### src/rtl/multicycle_control_unit_if.sv
// Control bus between the multicycle control unit and the datapath.
// Carries the opcode/zero flag into the controller and every datapath
// enable and mux select back out. "master" is the controller side,
// "slave" is the datapath side.
interface multicycle_control_unit_if #(
  parameter int OPW    = 6,
  parameter int ALUOPW = 3
);
  logic [OPW-1:0]    opcode;
  logic              zero;
  logic              PCWre;
  logic              IRWre;
  logic              InsMemRW;
  logic              RegWre;
  logic [1:0]        RegDst;
  logic              WrRegDSrc;
  logic              ExtSel;
  logic              ALUSrcA;
  logic              ALUSrcB;
  logic [ALUOPW-1:0] ALUOp;
  logic [1:0]        PCSrc;
  logic              mRD;
  logic              mWR;
  logic              DBDataSrc;

  modport master (
    input  opcode, zero,
    output PCWre, IRWre, InsMemRW, RegWre, RegDst, WrRegDSrc, ExtSel,
           ALUSrcA, ALUSrcB, ALUOp, PCSrc, mRD, mWR, DBDataSrc
  );

  modport slave (
    output opcode, zero,
    input  PCWre, IRWre, InsMemRW, RegWre, RegDst, WrRegDSrc, ExtSel,
           ALUSrcA, ALUSrcB, ALUOp, PCSrc, mRD, mWR, DBDataSrc
  );
endinterface

### src/rtl/multicycle_control_unit.sv
// Main control FSM of the multicycle CPU. Sequences IF/ID/EXE/MEM/WB per
// opcode and drives every datapath enable and mux select combinationally
// from the registered state plus the opcode held in the IR.
// Optional feature macro: CU_PERF_COUNT_EN adds cycle_cnt / instr_cnt
// performance counters (absent in the default build).
//
// state   | meaning
// --------+-----------------------------------------------------------
// IF      | fetch: load IR from instruction memory
// ID      | decode; j/jr/jal/undefined retire here
// EXE_AL  | ALU op for R-type / immediate instructions
// WB_AL   | write ALU result back to register file, retire
// EXE_BR  | beq compare (rs - rt), branch on zero, retire
// EXE_LS  | address calculation for lw/sw
// MEM     | data memory access; sw retires here
// WB_LD   | write load data back to register file, retire
// HALT    | stopped until reset
module multicycle_control_unit #(
  parameter int OPW    = 6,
  parameter int ALUOPW = 3,
  parameter int CNTW   = 32
) (
  input  logic                  CLK,
  input  logic                  RST,
`ifdef CU_PERF_COUNT_EN
  output logic [CNTW-1:0]       cycle_cnt,
  output logic [CNTW-1:0]       instr_cnt,
`endif
  multicycle_control_unit_if.master bus
);

  if (CNTW < 1) begin : g_cntw_check
    $error("CNTW must be at least 1");
  end

  localparam logic [OPW-1:0] OP_ADD  = OPW'(6'b000000);
  localparam logic [OPW-1:0] OP_SUB  = OPW'(6'b000001);
  localparam logic [OPW-1:0] OP_ADDI = OPW'(6'b000010);
  localparam logic [OPW-1:0] OP_OR   = OPW'(6'b010000);
  localparam logic [OPW-1:0] OP_AND  = OPW'(6'b010001);
  localparam logic [OPW-1:0] OP_ORI  = OPW'(6'b010010);
  localparam logic [OPW-1:0] OP_SLL  = OPW'(6'b011000);
  localparam logic [OPW-1:0] OP_SLT  = OPW'(6'b100110);
  localparam logic [OPW-1:0] OP_SW   = OPW'(6'b110000);
  localparam logic [OPW-1:0] OP_LW   = OPW'(6'b110001);
  localparam logic [OPW-1:0] OP_BEQ  = OPW'(6'b110100);
  localparam logic [OPW-1:0] OP_J    = OPW'(6'b111000);
  localparam logic [OPW-1:0] OP_JR   = OPW'(6'b111001);
  localparam logic [OPW-1:0] OP_JAL  = OPW'(6'b111010);
  localparam logic [OPW-1:0] OP_HALT = OPW'(6'b111111);

  typedef enum logic [3:0] {
    S_IF, S_ID, S_EXE_AL, S_WB_AL, S_EXE_BR, S_EXE_LS, S_MEM, S_WB_LD, S_HALT
  } state_t;

  state_t state, state_nxt;

  logic              pcwre, irwre, insmemrw, regwre, wrregdsrc, extsel;
  logic              alusrca, alusrcb, mrd, mwr, dbdatasrc;
  logic [1:0]        regdst, pcsrc;
  logic [ALUOPW-1:0] aluop;

  logic [ALUOPW-1:0] dec_aluop;
  logic              dec_srca, dec_srcb, dec_ext, dec_rtype, dec_alu;

  // State register; synchronous active-low reset returns to fetch
  always_ff @(posedge CLK) begin
    if (!RST) state <= S_IF;
    else      state <= state_nxt;
  end

  // ALU-class decode shared by EXE_AL and WB_AL
  always_comb begin
    dec_aluop = '0;
    dec_srca  = 1'b0;
    dec_srcb  = 1'b0;
    dec_ext   = 1'b1;
    dec_rtype = 1'b1;
    dec_alu   = 1'b1;
    case (bus.opcode)
      OP_ADD:  dec_aluop = ALUOPW'(3'b000);
      OP_SUB:  dec_aluop = ALUOPW'(3'b001);
      OP_ADDI: begin
        dec_aluop = ALUOPW'(3'b000);
        dec_srcb  = 1'b1;
        dec_rtype = 1'b0;
      end
      OP_OR:   dec_aluop = ALUOPW'(3'b011);
      OP_AND:  dec_aluop = ALUOPW'(3'b100);
      OP_ORI:  begin
        dec_aluop = ALUOPW'(3'b011);
        dec_srcb  = 1'b1;
        dec_ext   = 1'b0;
        dec_rtype = 1'b0;
      end
      OP_SLL:  begin
        dec_aluop = ALUOPW'(3'b010);
        dec_srca  = 1'b1;
      end
      OP_SLT:  dec_aluop = ALUOPW'(3'b101);
      default: dec_alu = 1'b0;
    endcase
  end

  // Next-state and raw control outputs; PCWre marks the retiring cycle
  always_comb begin
    state_nxt = state;
    pcwre     = 1'b0;
    irwre     = 1'b0;
    insmemrw  = 1'b0;
    regwre    = 1'b0;
    regdst    = 2'b00;
    wrregdsrc = 1'b0;
    extsel    = 1'b0;
    alusrca   = 1'b0;
    alusrcb   = 1'b0;
    aluop     = '0;
    pcsrc     = 2'b00;
    mrd       = 1'b0;
    mwr       = 1'b0;
    dbdatasrc = 1'b0;
    case (state)
      S_IF: begin
        irwre     = 1'b1;
        insmemrw  = 1'b1;
        state_nxt = S_ID;
      end
      S_ID: begin
        case (bus.opcode)
          OP_J: begin
            pcsrc     = 2'b11;
            pcwre     = 1'b1;
            state_nxt = S_IF;
          end
          OP_JR: begin
            pcsrc     = 2'b10;
            pcwre     = 1'b1;
            state_nxt = S_IF;
          end
          OP_JAL: begin
            pcsrc     = 2'b11;
            regwre    = 1'b1;
            regdst    = 2'b00;
            wrregdsrc = 1'b0;
            pcwre     = 1'b1;
            state_nxt = S_IF;
          end
          OP_HALT:      state_nxt = S_HALT;
          OP_BEQ:       state_nxt = S_EXE_BR;
          OP_LW, OP_SW: state_nxt = S_EXE_LS;
          default: begin
            if (dec_alu) begin
              state_nxt = S_EXE_AL;
            end else begin
              // undefined opcode retires as a nop
              pcwre     = 1'b1;
              state_nxt = S_IF;
            end
          end
        endcase
      end
      S_EXE_AL: begin
        aluop     = dec_aluop;
        alusrca   = dec_srca;
        alusrcb   = dec_srcb;
        extsel    = dec_ext;
        state_nxt = S_WB_AL;
      end
      S_WB_AL: begin
        aluop     = dec_aluop;
        alusrca   = dec_srca;
        alusrcb   = dec_srcb;
        extsel    = dec_ext;
        regwre    = 1'b1;
        wrregdsrc = 1'b1;
        dbdatasrc = 1'b0;
        regdst    = dec_rtype ? 2'b10 : 2'b01;
        pcwre     = 1'b1;
        state_nxt = S_IF;
      end
      S_EXE_BR: begin
        aluop     = ALUOPW'(3'b001);
        alusrcb   = 1'b0;
        extsel    = 1'b1;
        pcsrc     = bus.zero ? 2'b01 : 2'b00;
        pcwre     = 1'b1;
        state_nxt = S_IF;
      end
      S_EXE_LS: begin
        aluop     = ALUOPW'(3'b000);
        alusrcb   = 1'b1;
        extsel    = 1'b1;
        state_nxt = S_MEM;
      end
      S_MEM: begin
        if (bus.opcode == OP_LW) begin
          mrd       = 1'b1;
          state_nxt = S_WB_LD;
        end else begin
          mwr       = 1'b1;
          pcwre     = 1'b1;
          state_nxt = S_IF;
        end
      end
      S_WB_LD: begin
        regwre    = 1'b1;
        regdst    = 2'b01;
        wrregdsrc = 1'b1;
        dbdatasrc = 1'b1;
        pcwre     = 1'b1;
        state_nxt = S_IF;
      end
      S_HALT:  state_nxt = S_HALT;
      default: state_nxt = S_IF;
    endcase
  end

  // Write enables are suppressed while reset is held so an aborted
  // instruction leaves no side effects in PC, IR, regfile or memory.
  assign bus.PCWre     = pcwre  & RST;
  assign bus.IRWre     = irwre  & RST;
  assign bus.RegWre    = regwre & RST;
  assign bus.mRD       = mrd    & RST;
  assign bus.mWR       = mwr    & RST;
  assign bus.InsMemRW  = insmemrw;
  assign bus.RegDst    = regdst;
  assign bus.WrRegDSrc = wrregdsrc;
  assign bus.ExtSel    = extsel;
  assign bus.ALUSrcA   = alusrca;
  assign bus.ALUSrcB   = alusrcb;
  assign bus.ALUOp     = aluop;
  assign bus.PCSrc     = pcsrc;
  assign bus.DBDataSrc = dbdatasrc;

`ifdef CU_PERF_COUNT_EN
  // Performance counters: cycles outside HALT and retired instructions
  always_ff @(posedge CLK) begin
    if (!RST) begin
      cycle_cnt <= '0;
      instr_cnt <= '0;
    end else begin
      if (state != S_HALT) cycle_cnt <= cycle_cnt + 1'b1;
      if (pcwre)           instr_cnt <= instr_cnt + 1'b1;
    end
  end
`else
  // no performance counters in this build
`endif

endmodule
### src/flat_wrapper.sv
// flat-port wrapper written by rule: the top's interface ports become plain ports
module multicycle_control_unit_flat 
#(
  parameter int OPW    = 6,
  parameter int ALUOPW = 3,
  parameter int CNTW   = 32
)
  (CLK, RST, bus_opcode, bus_zero, bus_PCWre, bus_IRWre, bus_InsMemRW, bus_RegWre, bus_RegDst, bus_WrRegDSrc, bus_ExtSel, bus_ALUSrcA, bus_ALUSrcB, bus_ALUOp, bus_PCSrc, bus_mRD, bus_mWR, bus_DBDataSrc);
  multicycle_control_unit_if #(.OPW(OPW), .ALUOPW(ALUOPW)) bus_i ();
  input  logic CLK;
  input  logic RST;
  input wire logic [$bits(bus_i.opcode)-1:0] bus_opcode;
  input wire logic [$bits(bus_i.zero)-1:0] bus_zero;
  output wire logic [$bits(bus_i.PCWre)-1:0] bus_PCWre;
  output wire logic [$bits(bus_i.IRWre)-1:0] bus_IRWre;
  output wire logic [$bits(bus_i.InsMemRW)-1:0] bus_InsMemRW;
  output wire logic [$bits(bus_i.RegWre)-1:0] bus_RegWre;
  output wire logic [$bits(bus_i.RegDst)-1:0] bus_RegDst;
  output wire logic [$bits(bus_i.WrRegDSrc)-1:0] bus_WrRegDSrc;
  output wire logic [$bits(bus_i.ExtSel)-1:0] bus_ExtSel;
  output wire logic [$bits(bus_i.ALUSrcA)-1:0] bus_ALUSrcA;
  output wire logic [$bits(bus_i.ALUSrcB)-1:0] bus_ALUSrcB;
  output wire logic [$bits(bus_i.ALUOp)-1:0] bus_ALUOp;
  output wire logic [$bits(bus_i.PCSrc)-1:0] bus_PCSrc;
  output wire logic [$bits(bus_i.mRD)-1:0] bus_mRD;
  output wire logic [$bits(bus_i.mWR)-1:0] bus_mWR;
  output wire logic [$bits(bus_i.DBDataSrc)-1:0] bus_DBDataSrc;
  assign bus_i.opcode = bus_opcode;
  assign bus_i.zero = bus_zero;
  assign bus_PCWre = bus_i.PCWre;
  assign bus_IRWre = bus_i.IRWre;
  assign bus_InsMemRW = bus_i.InsMemRW;
  assign bus_RegWre = bus_i.RegWre;
  assign bus_RegDst = bus_i.RegDst;
  assign bus_WrRegDSrc = bus_i.WrRegDSrc;
  assign bus_ExtSel = bus_i.ExtSel;
  assign bus_ALUSrcA = bus_i.ALUSrcA;
  assign bus_ALUSrcB = bus_i.ALUSrcB;
  assign bus_ALUOp = bus_i.ALUOp;
  assign bus_PCSrc = bus_i.PCSrc;
  assign bus_mRD = bus_i.mRD;
  assign bus_mWR = bus_i.mWR;
  assign bus_DBDataSrc = bus_i.DBDataSrc;
  multicycle_control_unit #(.OPW(OPW), .ALUOPW(ALUOPW), .CNTW(CNTW)) u_core (.CLK(CLK), .RST(RST), .bus(bus_i));
endmodule
### config.mk
export PLATFORM = ihp-sg13g2
export DESIGN_NAME = multicycle_control_unit_flat
export DESIGN_NICKNAME = d
export VERILOG_FILES = /design/src/rtl/multicycle_control_unit_if.sv /design/src/rtl/multicycle_control_unit.sv /design/src/flat_wrapper.sv
export SDC_FILE = /design/constraint.sdc
export NUM_CORES = 1
export LEC_CHECK = 0
export BUFFER_PORTS_ARGS = -buffer_cell sg13g2_buf_4
export CAP_MARGIN = 0
export CORE_AREA = 18 18 81 84
export DETAILED_ROUTE_END_ITERATION = 10
export DIE_AREA = 0 0 99 102
export GPL_TIMING_DRIVEN = 0
export PLACE_DENSITY = 0.52
export REMOVE_ABC_BUFFERS = 1
export SKIP_CTS_REPAIR_TIMING = 1
export SYNTH_ARGS = -nofsm -noshare
export SYNTH_HDL_FRONTEND = slang
export SYNTH_SLANG_ARGS = --single-unit
### constraint.sdc
create_clock -name CLK -period 1.58 [get_ports CLK]
set_clock_uncertainty 0.1 [all_clocks]
set_input_delay 0.395 -clock CLK [delete_from_list [all_inputs] [get_ports CLK]]
set_output_delay 0.395 -clock CLK [all_outputs]
set_load 0.01 [all_outputs]
======== After elaboration in Yosys (flattened, before gate mapping) ========
Cells that the tools add are included.
Widths: inputs -> output; s select.
word-level totals
  RAM bits ................................ 0
  latch bits .............................. 0
  bits of input ports ..................... 9
  memory bits (read-only) ................. 0
  flip-flop bits (word level) ............. 4
  logic and storage cells ................. 71
  output and inout port bits .............. 18
  memories ................................ 0
operators by class
  reduce and logical (&&, ||, !) cells .... 13
  bitwise gates (word level) .............. 5
  $add $sub $neg .......................... 0
  eq/ne operators ......................... 22
  multipliers ............................. 0
  magnitude comparators ................... 0
  div/mod/pow operators ................... 0
  mux-type cells .......................... 30
  shift operators ......................... 0
operators by type and width
  cell                count
  $eq 6x6->1 const B  8
  $eq 6x5->1 const B  4
  $pmux 4 s6          1
  $eq 4x3->1 const B  4
  $pmux 4 s4          1
  $mux 1              15
  $pmux 3 s5          1
  $reduce_or 2->1     7
  $pmux 2 s2          3
  $eq 4x2->1 const B  2
  $pmux 1 s2          4
  $reduce_or 8->1     1
  $eq 6x1->1 const B  1
  $eq 6x2->1 const B  1
  $logic_not 6->1     1
  $pmux 3 s2          1
  $reduce_or 3->1     2
  $and 1x1->1         5
  $eq 4x1->1 const B  1
  $eq 4x4->1 const B  1
  $logic_not 4->1     1
  $mux 2              2
  $reduce_or 4->1     1
  $mux 3              1
  $pmux 1 s3          1

======== Longest topological paths before layout ========
Gate-level depths: netlist of run 1.
  depth in word-level cells ............... 7
  gate-level depth with buffers ........... 6

======== Least setup slack after synthesis of run 1 ========
OpenSTA, ideal clock, no wires.
  kind .................................... input to output
  start point ............................. in bus_opcode[1]
  end point ............................... out bus_PCWre
  slack ................................... 23 ps
  required time ........................... 1085 ps
  cell stages on the path ................. 6
  data arrival time ....................... 1062 ps
  path through ............................ buf_8 > nand2b_2 > nor4_2 > a21oi_1 > o21ai_1 > a21oi_1
between the ends
  word-level cells in the longest chain between the ends .. 7
ends and longest elaborated chain
  item                                line                            RTL
  from (decl)                         flat_wrapper.sv:12              input wire logic [$bits(bus_i.opcode)-1:0] bus_opcode;
  $eq 6x1->1 (tied with other cells)  multicycle_control_unit.sv:80   case (bus.opcode)
  $reduce_or 8->1 (no line)           n/a
  $mux 1                              multicycle_control_unit.sv:80
  $mux 1                              multicycle_control_unit.sv:152  if (dec_alu) begin
  $pmux 1 s2                          multicycle_control_unit.sv:129  case (bus.opcode)
  $pmux 1 s3 *                        multicycle_control_unit.sv:122  case (state)
  $and 1x1->1 *                       multicycle_control_unit.sv:220  assign bus.PCWre = pcwre & RST;
  to (decl)                           flat_wrapper.sv:14              output wire logic [$bits(bus_i.PCWre)-1:0] bus_PCWre;
Every way passes the cells marked *; elsewhere a longest branch is shown, timed or not.

======== Worst setup path in the final report of run 1 ========
Same ends and word-level chain as after synthesis.

==> flow_metrics.tcl, run 1 <==
set metrics [dict create \
    ant_nets 0 \
    io_buffers 26 \
    p_clk_frac 0.196 \
    grt_usage 0.0429 \
    nets 170 \
    arrival_ns 1.14 \
    min_from "u_core.state[0]" \
    fmax_mhz 611 \
    final_layout_size_suffix_gt1_frac 0.377 \
    top_register "u_core.state" \
    cts.sinks 4 \
    ir_worst_vdd_mv 0.556 \
    p_comb_frac 0.347 \
    place.gp.congestion 0.498 \
    synth_area_um2 1150 \
    dr.first_iter.drc_count 92 \
    holdPathStages 2 \
    period_needed_ns 1.64 \
    relSlewSlack 0.908 \
    wl_um 3350 \
    synth_top_area_frac 0.170 \
    seqPwrFrac 0.457 \
    placedInstanceArea_um2 1530 \
    min-delay-path-class "reg -> reg" \
    h-tree-depth 1 \
    syn_inst 106 \
    finalInstanceArea_um2 1910 \
    diodes 0 \
    die_h_um 102 \
    start_util 0.287 \
    yosysMostFrequentCell "nor2_1" \
    yosysUniqueCellTypes 27 \
    grt_antenna_before_repair 0 \
    leakagePower_nw 141 \
    seq_area_frac_synth 0.170 \
    areaGrowthSynthToFinish_pct 66.0 \
    critPathRequiredTime_ns 1.08 \
    cts_root_buf "buf_2" \
    setup_viol 5 \
    p_sw_uw 76.8 \
    largest_reg_flops 4 \
    tritoncts "built" \
    hold_viol 0 \
    drcViolationCount 0 \
    via_count 898 \
    path_clk_slew_ns 0.03 \
    first_pass_iters 4 \
    p_total_uw 314 \
    critPathLaunchType "primary input" \
    yosys_most_used_dff "dfrbpq_1" \
    violations "setup timing" \
    wl_per_cell_um 21.1 \
    synth_top_area_cell "dfrbpq_1" \
    drv_slew 0 \
    tap_cells 0 \
    rsz0062_at_grt "yes" \
    fillers 272 \
    fanout_violations 0 \
    num_rows 17 \
    pin_count 27 \
    grt_pass1_vias 802 \
    worstHoldEndpoint "u_core.state[0]" \
    path_class "in -> out" \
    grt_max_degree 9 \
    netlist_top_cells_area "dfrbpq_1, nor2_1, o21ai_1" \
    synth_top_cells_by_count "nor2_1, o21ai_1, a21oi_1" \
    holdWs_ns 0.271 \
    r2r_start "u_core.state[1]" \
    insertion_delay_ns 0.14 \
    dpl.hpwl_um 2500 \
    fin_ws_ns -0.0557 \
    critPathCaptureType "output pin" \
    cp_max_fo 6 \
    status "finished with violations" \
    synth.avg_cell_area_um2 10.9 \
    die_x_um 99 \
    die-area_um2 10100 \
    yosysWarnings 1 \
    cts_buffers 3 \
    grt.overflow.total 0 \
    r2r_setup_slack_ns 0.50 \
    vias_per_cell 5.65 \
    p_sw_frac 0.244 \
    largestRegisters "u_core.state (4)" \
    grt_pass1_wl_um 4880 \
    tightest_slew_ns 0.230 \
    cts_buffer_depth 2 \
    p_int_uw 237 \
    power_density_nw_per_um2 164 \
    core_area_um2 4010 \
    synth-seq-cells 4 \
    fin_crit_sh 1.04 \
    reg2reg_depth 7 \
    r2r_end "u_core.state[2]" \
    cap_viol_max_count 0 \
]
[how the worst max path moves through the flow]
| stage | startpoint | endpoint | cells past startpoint |
|---|---|---|---|
| after floorplan | bus_opcode[1] | bus_PCWre | 5 |
| after global placement | bus_opcode[1] | bus_PCWre | 7 |
| after detailed placement | bus_opcode[1] | bus_ALUSrcB | 8 |
| after CTS | u_core.state[1] | bus_RegWre | 8 |
| after global routing | u_core.state[1] | bus_RegWre | 7 |
| final | bus_opcode[1] | bus_PCWre | 8 |
[cell usage in the layout (no fill, tap or decap), types with 5 or more instances in the layout]
cell type / count
buf_4: 26
buf_1: 17
nor2_1: 12
o21ai_1: 11
a21oi_1: 7
buf_2: 7
nand3_1: 6
nor4_1: 5
and2_1: 5
nor2b_1: 5
nand2b_1: 5
nand2_1: 5
inv_1: 5
[area by class of cell]
| type | instances | area (µm²) | share of cell area |
|---|---|---|---|
| Multi-Input combinational cell | 88 | 893 | 0.467 |
| Timing Repair Buffer | 53 | 722 | 0.378 |
| Sequential cell | 4 | 200 | 0.104 |
| Inverter | 7 | 41.7 | 0.0218 |
| Tie cell | 4 | 29.0 | 0.0152 |
| Clock buffer | 3 | 27.2 | 0.0142 |
[logic make-up after synthesis]
kind of cell	share of synthesized area
AND/OR/NAND/NOR	0.502
AO/OA/AOI/OAI	0.222
buffers and inverters	0.0992
flip-flops	0.170
other	0.00630
[worst max-delay path, cell delays in order]
cell,delay [ns]
buf_16,0.06
nand2b_2,0.10
nor4_2,0.14
buf_2,0.13
a21oi_2,0.06
o21ai_1,0.10
a21oi_1,0.05
buf_4,0.10
[power by group through the flow]
| stage | clock [mW] | sequential (mW) | combinational, mW |
|---|---|---|---|
| final | 0.0618 | 0.144 | 0.109 |
| after global routing | 0.0683 | 0.144 | 0.118 |
| after CTS | 0.0630 | 0.142 | 0.0801 |
| after detailed placement | 0 | 0.143 | 0.0798 |
| after global placement | 0 | 0.147 | 0.0723 |
| after floorplan | 0 | 0.145 | 0.0358 |
[metrics by stage]
step	utilization	setup TNS, ns	instances	setup WS [ns]
6_report	0.477	-0.158	159	-0.0557
5_1_grt	0.477	-0.711	159	-0.152
4_1_cts	0.389	-2.36	140	-0.326
3_5_place_dp	0.382	-1.49	137	-0.289
3_3_place_gp	0.368	-0.822	129	-0.188
2_1_floorplan	-	0	103	0.0980
[layer usage]
layer	global-route usage	vias to the layer above	routed length (µm)
Metal5	0	-	0
Metal4	0	0	53
Metal3	0.0654	16	1390
Metal2	0.110	409	1910
Metal1	-	473	-
No activity file was read; power rests on OpenSTA's default activity.
==> run 2: changes to the inputs <==
- TNS_END_PERCENT: unset -> 10
==> run 2 against run 1 <==
  * The flow still finishes with violations (setup timing)
  * Worst hold slack improved by 0.013 ns
  * Sequential share of layout area rose by 0.32 points
  * Sequential power barely moved
  * Critical path type is now reg -> out
  * Highest routed layer unchanged
==> flow_metrics.tcl, run 2 (synthesized netlist as in run 1, its figures left out) <==
set metrics [dict create \
    status "finished with violations" \
    violations "setup timing" \
    cts_buffer_depth 2 \
    tightest_slew_ns 0.216 \
    fanout_violations 0 \
    via_count 886 \
    insertion_delay_ns 0.14 \
    critPathCaptureType "output pin" \
    top_register "u_core.state" \
    wl_um 3280 \
    nets 168 \
    cp_max_fo 8 \
    reg2reg_depth 7 \
    die_h_um 102 \
    final_common_cell "buf_4" \
    largestRegisters "u_core.state (4)" \
    leakagePower_nw 143 \
    final_cell_mix "buf_4, buf_1, nor2_1" \
    grt_max_degree 9 \
    dpl.hpwl_um 2500 \
    multi_input_area_um2 878 \
    min-delay-path-class "reg -> reg" \
    path_clk_slew_ns 0.03 \
    arrival_ns 1.17 \
    finalInstanceArea_um2 1860 \
    num_rows 17 \
    cts_buffers 3 \
    pin_count 27 \
    fin_ws_ns -0.0845 \
    grt_antenna_before_repair 0 \
    wl_metal3_um 1340 \
    fillers 278 \
    cts.sinks 4 \
    tap_cells 0 \
    critPathLaunchType "flop" \
    ir_worst_vdd_mv 0.452 \
    postLayoutCoreUtil 0.463 \
    fin_crit_sh 1.05 \
    cap_viol_max_count 0 \
    path_class "reg -> out" \
    r2r_end "u_core.state[2]" \
    rsz0062_at_grt "yes" \
    worstHoldEndpoint "u_core.state[0]" \
    vias_per_cell 5.64 \
    power_density_nw_per_um2 167 \
    fmax_mhz 601 \
    grt_usage 0.0429 \
    holdPathStages 2 \
    largest_reg_flops 4 \
    grt.overflow.total 0 \
    diodes 0 \
    die-area_um2 10100 \
    period_needed_ns 1.66 \
    hold_viol 0 \
    cts_root_buf "buf_2" \
    dr.first_iter.drc_count 73 \
    drv_slew 0 \
    grt_pass1_wl_um 4880 \
    placedCellCount 137 \
    place.gp.congestion 0.498 \
    tritoncts "built" \
    start_util 0.287 \
    layout.cells.non_filler 157 \
    min_from "u_core.state[0]" \
    critPathRequiredTime_ns 1.08 \
    h-tree-depth 1 \
    first_pass_iters 4 \
    r2r_start "u_core.state[1]" \
    final_layout_size_suffix_gt1_frac 0.344 \
    seqCellArea_um2 200 \
    wl_metal4_um 55 \
    grt_pass1_vias 802 \
    relSlewSlack 0.914 \
    areaGrowthSynthToFinish_pct 61.1 \
    die_x_um 99 \
    r2r_setup_slack_ns 0.47 \
    io_buffers 26 \
    drcViolationCount 0 \
    wl_metal2_um 1880 \
    wl_per_cell_um 20.9 \
    placedInstanceArea_um2 1530 \
    setup_viol 7 \
    core_area_um2 4010 \
    ant_nets 0 \
]
==> run 2: power breakdown <==
part / switching (mW) / total, mW / internal, mW
Sequential: 0.00265 / 0.144 / 0.141
Combinational: 0.0486 / 0.104 / 0.0556
Clock: 0.0247 / 0.0618 / 0.0370
==> run 2: cell type report <==
cell class / count / share of cell area
tie cells: 4 / 0.0156
multi-input cells: 88 / 0.473
clock buffers: 3 / 0.0147
inverters: 7 / 0.0205
flip-flops and latches: 4 / 0.108
repair buffers: 51 / 0.369
==> run 2: worst max-delay path by stage <==
stage / cells after the start / startpoint / to
after global placement: 7 / bus_opcode[1] / bus_PCWre
after detailed placement: 8 / bus_opcode[1] / bus_ALUSrcB
after global routing: 7 / u_core.state[1] / bus_RegWre
final: 7 / u_core.state[1] / bus_RegWre
after floorplan: 5 / bus_opcode[1] / bus_PCWre
after CTS: 8 / u_core.state[1] / bus_RegWre
==> run 2: per-layer routing <==
| layer | up-vias | global-route usage | part of all wire |
|---|---|---|---|
| Metal2 | 399 | 0.110 | 0.57 |
| Metal5 | - | 0 | 0 |
| Metal4 | 0 | 0 | 0.017 |
| Metal1 | 469 | - | - |
| Metal3 | 18 | 0.0654 | 0.41 |
==> run 2: worst max-delay path: stages, from the launching register on <==
cell and delay (ns):
dfrbpq_2 0.21, buf_8 0.09, nand2b_1 0.11, nor4_2 0.14, nand3b_1 0.18, nand2b_2 0.16, a21oi_2 0.06, buf_4 0.10
==> run 2: metrics by stage <==
stage	hold WS [ns]	TNS (ns)	power [mW]	worst slack [ns]
after floorplan	0.280	0	0.181	0.0980
after global placement	0.353	-0.822	0.220	-0.188
after detailed placement	0.279	-1.49	0.223	-0.289
after CTS	0.289	-2.36	0.285	-0.326
after global routing	0.313	-0.994	0.326	-0.162
final	0.283	-0.248	0.310	-0.0845
==> run 3: changes to the inputs <==
- SKIP_LAST_GASP: unset -> 1
==> run 3 against run 2 <==
  * The flow still finishes with violations (setup timing)
  * Sequential power is essentially flat
  * Setup slack gained 0.0094 ns
  * Largest power group unchanged
  * Clock-buffer cell count is the same
  * Design area shrank 0.49%
  * Critical path depth is the same
  * Non-clock buffer count is the same
  * Clock power is essentially flat
  * Utilization shrank 0.23 points
  * Sequential share of layout area grew 0.053 points
  * Via count shrank 0.90%
==> flow_metrics.tcl, run 3 (synthesized netlist as in run 1, its figures left out) <==
set metrics [dict create \
    hold_viol 0 \
    largestRegisters "u_core.state (4)" \
    dr.first_iter.drc_count 74 \
    r2r_setup_slack_ns 0.48 \
    die_x_um 99 \
    post-place-ws_ns -0.289 \
    final_common_cell "buf_4" \
    placedCellCount 137 \
    critPathLaunchType "flop" \
    violations "setup timing" \
    io_buffers 26 \
    setup_tns_ns -0.212 \
    cap_viol_max_count 0 \
    place.gp.congestion 0.498 \
    status "finished with violations" \
    path_clk_slew_ns 0.03 \
    final_layout_size_suffix_gt1_frac 0.331 \
    top_register "u_core.state" \
    vias_per_cell 5.59 \
    tightest_slew_ns 0.223 \
    via_count 878 \
    die-area_um2 10100 \
    ir_worst_vdd_mv 0.448 \
    wl_um 3260 \
    grt_pass1_vias 802 \
    tap_cells 0 \
    fin_crit_sh 1.05 \
    ant_nets 0 \
    pin_count 27 \
    rsz0062_at_grt "yes" \
    cp_max_fo 8 \
    grt_max_degree 9 \
    wl_metal2_um 1850 \
    grt_antenna_before_repair 0 \
    grt_pass1_wl_um 4880 \
    fin_ws_ns -0.0751 \
    critPathCaptureType "output pin" \
    path_class "reg -> out" \
    h-tree-depth 1 \
    drv_slew 0 \
    cts_buffers 3 \
    num_rows 17 \
    cts.sinks 4 \
    grt_usage 0.0429 \
    arrival_ns 1.16 \
    insertion_delay_ns 0.14 \
    die_h_um 102 \
    largest_reg_flops 4 \
    first_pass_iters 4 \
    leakagePower_nw 144 \
    nets 168 \
    diodes 0 \
    critPathRequiredTime_ns 1.08 \
    layout.cells.non_filler 157 \
    start_util 0.287 \
    wl_metal3_um 1360 \
    period_needed_ns 1.66 \
    cts_buffer_depth 2 \
    core_area_um2 4010 \
    wl_per_cell_um 20.8 \
    wl_metal4_um 48 \
    relSlewSlack 0.911 \
    p_total_uw 309 \
    min-delay-path-class "reg -> reg" \
    power_density_nw_per_um2 168 \
    areaGrowthSynthToFinish_pct 60.3 \
    cts_root_buf "buf_2" \
    drcViolationCount 0 \
    dpl.hpwl_um 2500 \
    setup_viol 6 \
    tritoncts "built" \
    grt.overflow.total 0 \
    fmax_mhz 604 \
    fanout_violations 0 \
    final_cell_mix "buf_4, buf_1, nor2_1" \
]
[run 3: cell type report]
type                    instances  area (µm²)
multi-input cells              88         869
clock buffers                   3        27.2
repair buffers                 51         684
inverters                       7        38.1
fillers                       279        2160
tie cells                       4        29.0
flip-flops and latches          4         200
[run 3: layer usage]
metal,vias to the layer above,share of wire,GRT usage
Metal4,0,0.015,0
Metal2,395,0.57,0.110
Metal3,15,0.42,0.0654
Metal1,468,-,-
Metal5,-,0,0
[run 3: final timing paths]
kind,start,cells past startpoint,end
worst min-delay path,u_core.state[0],2,u_core.state[0]
worst max register to register,u_core.state[1],7,u_core.state[2]
worst min register to register,u_core.state[0],2,u_core.state[0]
worst max-delay path,u_core.state[1],7,bus_RegWre
[run 3: where the power goes]
group | switching (mW) | internal [mW]
logic | 0.0482 | 0.0555
clock network | 0.0247 | 0.0370
registers | 0.00263 | 0.141
total | 0.0755 | 0.234
[run 3: stage by stage]
step	area, µm²	utilization	hold slack [ns]
6_report	1850	0.461	0.282
5_1_grt	1850	0.461	0.313
4_1_cts	1560	0.389	0.289
3_5_place_dp	1530	0.382	0.279
3_3_place_gp	1480	0.368	0.353
2_1_floorplan	1100	-	0.280
[run 3: worst max-delay path: stages (launching register included)]
cell and delay, ns:
dfrbpq_2 0.21, buf_8 0.09, nand2b_1 0.11, nor4_2 0.13
nand3b_1 0.17, nand2b_2 0.16, a21oi_2 0.07, buf_4 0.10
